[src/rtl/pipe_stage_skid.sv]
// Pipeline stage register carrying {pc, instr} with a valid/ready handshake and a 2-entry skid buffer.
// The main entry drives the outputs and the skid entry absorbs one extra word, so in_ready_o is a pure register output.
module pipe_stage_skid #(
   parameter int                 PC_W      = 32,
   parameter int                 INSTR_W   = 32,
   parameter logic [INSTR_W-1:0] NOP_INSTR = '0,
   parameter int                 CNT_W     = 16
) (
   input  logic               clk_i,
   input  logic               rst_n_i,
   input  logic               in_valid_i,
   output logic               in_ready_o,
   input  logic [PC_W-1:0]    pc_i,
   input  logic [INSTR_W-1:0] instr_i,
   output logic               out_valid_o,
   input  logic               out_ready_i,
   output logic [PC_W-1:0]    pc_o,
   output logic [INSTR_W-1:0] instr_o,
   input  logic               flush_i,
   input  logic               mem_stall_i,
   output logic [CNT_W-1:0]   stall_cnt_o,
   output logic [CNT_W-1:0]   flush_cnt_o
);

   typedef enum logic [1:0] {EMPTY, ONE, FULL} state_t;

   state_t               state_p0, state_nxt;
   logic [PC_W-1:0]      main_pc_p0, skid_pc_p1;
   logic [INSTR_W-1:0]   main_instr_p0, skid_instr_p1;
   logic [CNT_W-1:0]     stall_cnt_q, flush_cnt_q;
   logic                 vld_p0, vld_p1;
   logic                 accept, deliver;
   logic                 load_main_in, load_main_skid, load_skid_in;
   logic                 stall_hit, flush_hit;

   function automatic logic [CNT_W-1:0] sat_inc(input logic [CNT_W-1:0] v);
      return (&v) ? v : v + {{(CNT_W-1){1'b0}}, 1'b1};
   endfunction

   assign vld_p0  = (state_p0 != EMPTY);
   assign vld_p1  = (state_p0 == FULL);
   assign accept  = ~mem_stall_i & in_valid_i & in_ready_o;
   assign deliver = ~mem_stall_i & vld_p0 & out_ready_i;

   // flush counts only when it actually throws away a held or incoming word
   assign flush_hit = ~mem_stall_i & flush_i & (vld_p0 | accept);
   assign stall_hit = vld_p0 & ~out_ready_i & ~mem_stall_i & ~flush_i;

   always_comb begin
      state_nxt      = state_p0;
      load_main_in   = 1'b0;
      load_main_skid = 1'b0;
      load_skid_in   = 1'b0;
      if (!mem_stall_i) begin
         if (flush_i) begin
            state_nxt = EMPTY;
         end else begin
            case (state_p0)
               EMPTY: if (accept) begin
                  state_nxt    = ONE;
                  load_main_in = 1'b1;
               end
               ONE: if (accept && deliver) begin
                  load_main_in = 1'b1;
               end else if (accept) begin
                  state_nxt    = FULL;
                  load_skid_in = 1'b1;
               end else if (deliver) begin
                  state_nxt = EMPTY;
               end
               FULL: if (deliver) begin
                  state_nxt      = ONE;
                  load_main_skid = 1'b1;
               end
               default: state_nxt = EMPTY;
            endcase
         end
      end
   end

   // stage p0: control state and counters
   always_ff @(posedge clk_i or negedge rst_n_i) begin
      if (!rst_n_i) begin
         state_p0    <= EMPTY;
         stall_cnt_q <= '0;
         flush_cnt_q <= '0;
      end else begin
         state_p0 <= state_nxt;
         if (stall_hit) stall_cnt_q <= sat_inc(stall_cnt_q);
         if (flush_hit) flush_cnt_q <= sat_inc(flush_cnt_q);
      end
   end

   // stage p0/p1: data entries, qualified by the state valids so they need no reset
   always_ff @(posedge clk_i) begin
      if (load_main_in) begin
         main_pc_p0    <= pc_i;
         main_instr_p0 <= instr_i;
      end else if (load_main_skid) begin
         main_pc_p0    <= skid_pc_p1;
         main_instr_p0 <= skid_instr_p1;
      end
      if (load_skid_in) begin
         skid_pc_p1    <= pc_i;
         skid_instr_p1 <= instr_i;
      end
   end

   assign in_ready_o  = ~vld_p1;
   assign out_valid_o = vld_p0;
   assign pc_o        = vld_p0 ? main_pc_p0 : '0;
   assign instr_o     = vld_p0 ? main_instr_p0 : NOP_INSTR;
   assign stall_cnt_o = stall_cnt_q;
   assign flush_cnt_o = flush_cnt_q;

endmodule

[config.mk]
export PLATFORM = asap7
export DESIGN_NAME = pipe_stage_skid
export DESIGN_NICKNAME = d
export VERILOG_FILES = /design/src/rtl/pipe_stage_skid.sv
export SDC_FILE = /design/constraint.sdc
export NUM_CORES = 1
export LEC_CHECK = 0
export ABC_AREA = 1
export BUFFER_PORTS_ARGS = -buffer_cell BUFx2_ASAP7_75t_R
export CAP_MARGIN = 10
export CORE_ASPECT_RATIO = 1.5
export CORE_MARGIN = 1.5
export CORE_UTILIZATION = 40
export CORNER = TC
export DETAILED_ROUTE_END_ITERATION = 16
export SLEW_MARGIN = 20
export SYNTH_ARGS = -nofsm -noshare
export SYNTH_HDL_FRONTEND = slang
export SYNTH_SLANG_ARGS = --single-unit
[constraint.sdc]
# times in ps, capacitances in fF
create_clock -name clk_i -period 430 [get_ports clk_i]
set_clock_uncertainty 5 [all_clocks]
set_input_delay 21.5 -clock clk_i [delete_from_list [all_inputs] [get_ports clk_i]]
set_output_delay 21.5 -clock clk_i [all_outputs]
set_load 5 [all_outputs]
==> results_dict.tcl <==
set metrics [dict create \
    gp_routability_congestion 0.530 \
    combPwrFrac_pct 38.3 \
    insertion_delay_ps 86 \
    cts-root-buf "BUFx4" \
    m4_wirelength_um 204 \
    final_core_density_pct 56.4 \
    cts_buffer_depth 2 \
    final-setup-viol-count 0 \
    row_count 75 \
    cts_resized 0 \
    dr.pass1.iters 4 \
    power.internal_mw 1.35 \
    max_clock_freq_mhz 2340 \
    finish.net_count 1387 \
    number_of_register_bits_inferred_by_synthesis 162 \
    clock_tree.htree_level_count 4 \
    timing.hold.worst.class "in2async" \
    static_leakage_nw 138 \
    post_synthesis_to_final_layout_area_growth_pct 39.1 \
    required_ps 404 \
    clockPowerShare_pct 19.9 \
    numCtsBuffers 17 \
    wire_length_per_cell_after_detailed_routing_um 1.76 \
    die_w_um 16.6 \
    power.switching_fraction_pct 36.1 \
    status "completed" \
    syn-cell-area_sq_um 112 \
    synth.avg_cell_area_sq_um 0.137 \
    setup.worst_path.start_class "register" \
    finalSetupTns_ps 0 \
    design.die.area_sq_um 391 \
    max_slew_margin_pct 5.59 \
    detail_route.vias_per_cell 6.11 \
    crit-reg2reg-launch "state_p0[0]" \
    post_cts.repair.setup_buffers 0 \
    global_route_wire_length_before_repair_mm 4.12 \
    core_area_sq_um 276 \
    synthCells 813 \
    yosysWarnings 1 \
    post-route-drc-count 0 \
    first_global_vias 8676 \
    cts_hold_repair.buffers 235 \
    start_util_pct 40.5 \
    detail_route.iter0.violations 130 \
    drv_cap 0 \
    synth_seq_area_share_pct 44.9 \
    p_seq_share_pct 41.9 \
    power.density_cell_area_nw_per_um2 13600 \
    io_pins 168 \
    num_vias 9037 \
    cts_num_sinks 162 \
    io_buffer_count 167 \
    cp_class "reg2out" \
    cp_data_arrival_time_ps 400 \
    cts.clk_slew.worst_paths_ps 17 \
    power.net_switching_uw 765 \
    cp-end-kind "primary output" \
    path_max_fanout 64 \
    cts_tree "done" \
    num_antenna_cells 0 \
    crit_path_cell_trace "NAND2x2, INVx3, BUFx6f, NOR2x1, BUFx2" \
    slowest_delay_ps 82 \
    route.final.wire_length_mm 2.60 \
    grt_usage_pct 7.98 \
    hpwlAfterDp_mm 1.65 \
    drv_slew 0 \
    post_synth_num_cell_types 30 \
    grt-ovfl-total 0 \
    vdd.ir_drop.worst_v 0.00396 \
    grt_start_max_net_pins 65 \
    post_route_cells_drive_above_1_share_pct 43.3 \
    worst_slew_pin_slew_ps 302 \
    final_period_minus_worst_setup_slack_ps 427 \
    wl_m2_um 971 \
    finalCritPeriodShare_pct 99.2 \
    die_height_um 23.5 \
    critical_path.slowest_cell "DFFASRHQNx1" \
    hold_viol_final 0 \
    postRouteAntennaNets 0 \
    detailroute.wirelength.m3_mm 1.33 \
    crit_path_start "state_p0[0]" \
]
[synthesized netlist by cell type]
library cell	count	area, sq um
NOR2x1	99	8.66
AND3x4	1	0.204
OR3x1	1	0.0875
BUFx4f	8	0.933
AND3x1	76	6.65
AOI22x1	64	9.33
NOR2x2	1	0.146
AND2x2	3	0.262
AOI21x1	14	1.63
NOR3x1	1	0.160
XNOR2x2	1	0.160
XOR2x2	18	2.89
OR4x1	1	0.102
NAND2x2	2	0.292
BUFx6f	8	1.17
OA21x2	2	0.204
OAI21x1	82	9.56
DFFHQNx1	128	37.3
AO21x1	66	5.77
OR2x2	1	0.0875
TIEHIx1	1	0.0437
BUFx3	21	1.84
AO31x2	1	0.233
INVx1	106	4.64
NAND3x1	4	0.642
DFFASRHQNx1	34	12.9
INVx2	7	0.408
NAND2x1	45	3.94
NOR3x2	1	0.292
BUFx2	16	1.17
[critical path: cells and delay by family, from the launching register on]
kind | cells | cell delay (ps)
flip-flops | 1 | 82
buffers and inverters | 3 | 80
AND/OR/NAND/NOR | 2 | 58
[stage by stage]
step	instance area [sq um]	hold slack, ps	std cells	worst slack (ps)	power [mW]
2_1_floorplan	113	-4.66	846	123	1.44
3_3_place_gp	126	42.9	1122	107	1.59
3_5_place_dp	126	42.9	1122	104	1.59
4_1_cts	149	-48.7	1389	50.3	2.11
5_1_grt	155	0.479	1480	-6.08	2.19
6_report	155	2.18	1480	3.38	2.12
[sequential cells by signal (all words and copies together) (netlist names)]
signal / flops
main_instr_p0: 32
skid_pc_p1: 32
main_pc_p0: 32
skid_instr_p1: 32
flush_cnt_o: 16
stall_cnt_o: 16
state_p0: 2
[cell families after synthesis]
kind of cell    after synthesis  synth area share [%]
simple gates                236                  19.3
compound gates              229                  23.9
buf+inv                     166                  9.08
flops                       162                  44.9
xor+xnor                     19                  2.73
other cells                   1                0.0392
[cell usage in the layout, fill, tap and decap left out, types with 2 or more instances in the layout]
master | netlist | routed
AND2x2 | 3 | 3
OA21x2 | 2 | 2
XOR2x2 | 18 | 18
DFFASRHQNx1 | 34 | 34
NAND3x1 | 4 | 4
BUFx4f | 8 | 5
INVx3 | 0 | 5
BUFx2 | 16 | 495
AND3x1 | 76 | 76
TIEHIx1 | 1 | 34
NOR2x1 | 99 | 99
NAND2x2 | 2 | 2
OAI21x1 | 82 | 82
AOI22x1 | 64 | 64
BUFx24 | 0 | 2
INVx2 | 7 | 7
NAND2x1 | 45 | 45
AO21x1 | 66 | 66
DFFHQNx1 | 128 | 128
BUFx3 | 21 | 6
BUFx10 | 0 | 17
BUFx6f | 8 | 6
AOI21x1 | 14 | 14
INVx1 | 106 | 105
[path summary, 6_finish.rpt]
| path | endpoint | slack [ps] | cells after the start |
|---|---|---|---|
| worst max-delay path | pc_o[12] | 3 | 5 |
| worst min-delay path | stall_cnt_o[11] | 2 | 4 |
| worst max register to register | main_instr_p0[22] | 58 | 8 |
| worst min register to register | main_pc_p0[11] | 49 | 1 |
| max in group asynchronous | flush_cnt_o[13] | 374 | 4 |
| min in group clk_i | stall_cnt_o[4] | 14 | 6 |
[power by group through the flow]
| stage | clock (mW) | sequential (mW) | combinational (mW) |
|---|---|---|---|
| after CTS | 0.427 | 0.888 | 0.794 |
| after floorplan | 0 | 0.888 | 0.557 |
| after detailed placement | 0 | 0.903 | 0.688 |
| final | 0.421 | 0.888 | 0.811 |
| after global placement | 0 | 0.901 | 0.685 |
| after global routing | 0.440 | 0.898 | 0.854 |
[area by class of cell]
type                    count  area [sq um]
clock inverters             5         0.394
well taps                 150          4.37
fillers                  1476           120
inverters                 113          5.07
flip-flops and latches    162          50.2
multi-input cells         484          51.3
repair buffers            505          37.3
clock buffers              27          5.18
tie cells                  34          1.49
[per-layer routing]
| metal | global-route usage [%] | up-vias | share of wire (%) |
|---|---|---|---|
| M1 | - | 3636 | - |
| M7 | 0 | - | 0 |
| M5 | 2.72 | 2 | 3.8 |
| M2 | 16.2 | 4887 | 37 |
| M6 | 0 | 0 | 0 |
| M3 | 17.0 | 415 | 51 |
| M4 | 2.93 | 97 | 7.8 |
Power figures use the tool's default switching activity.
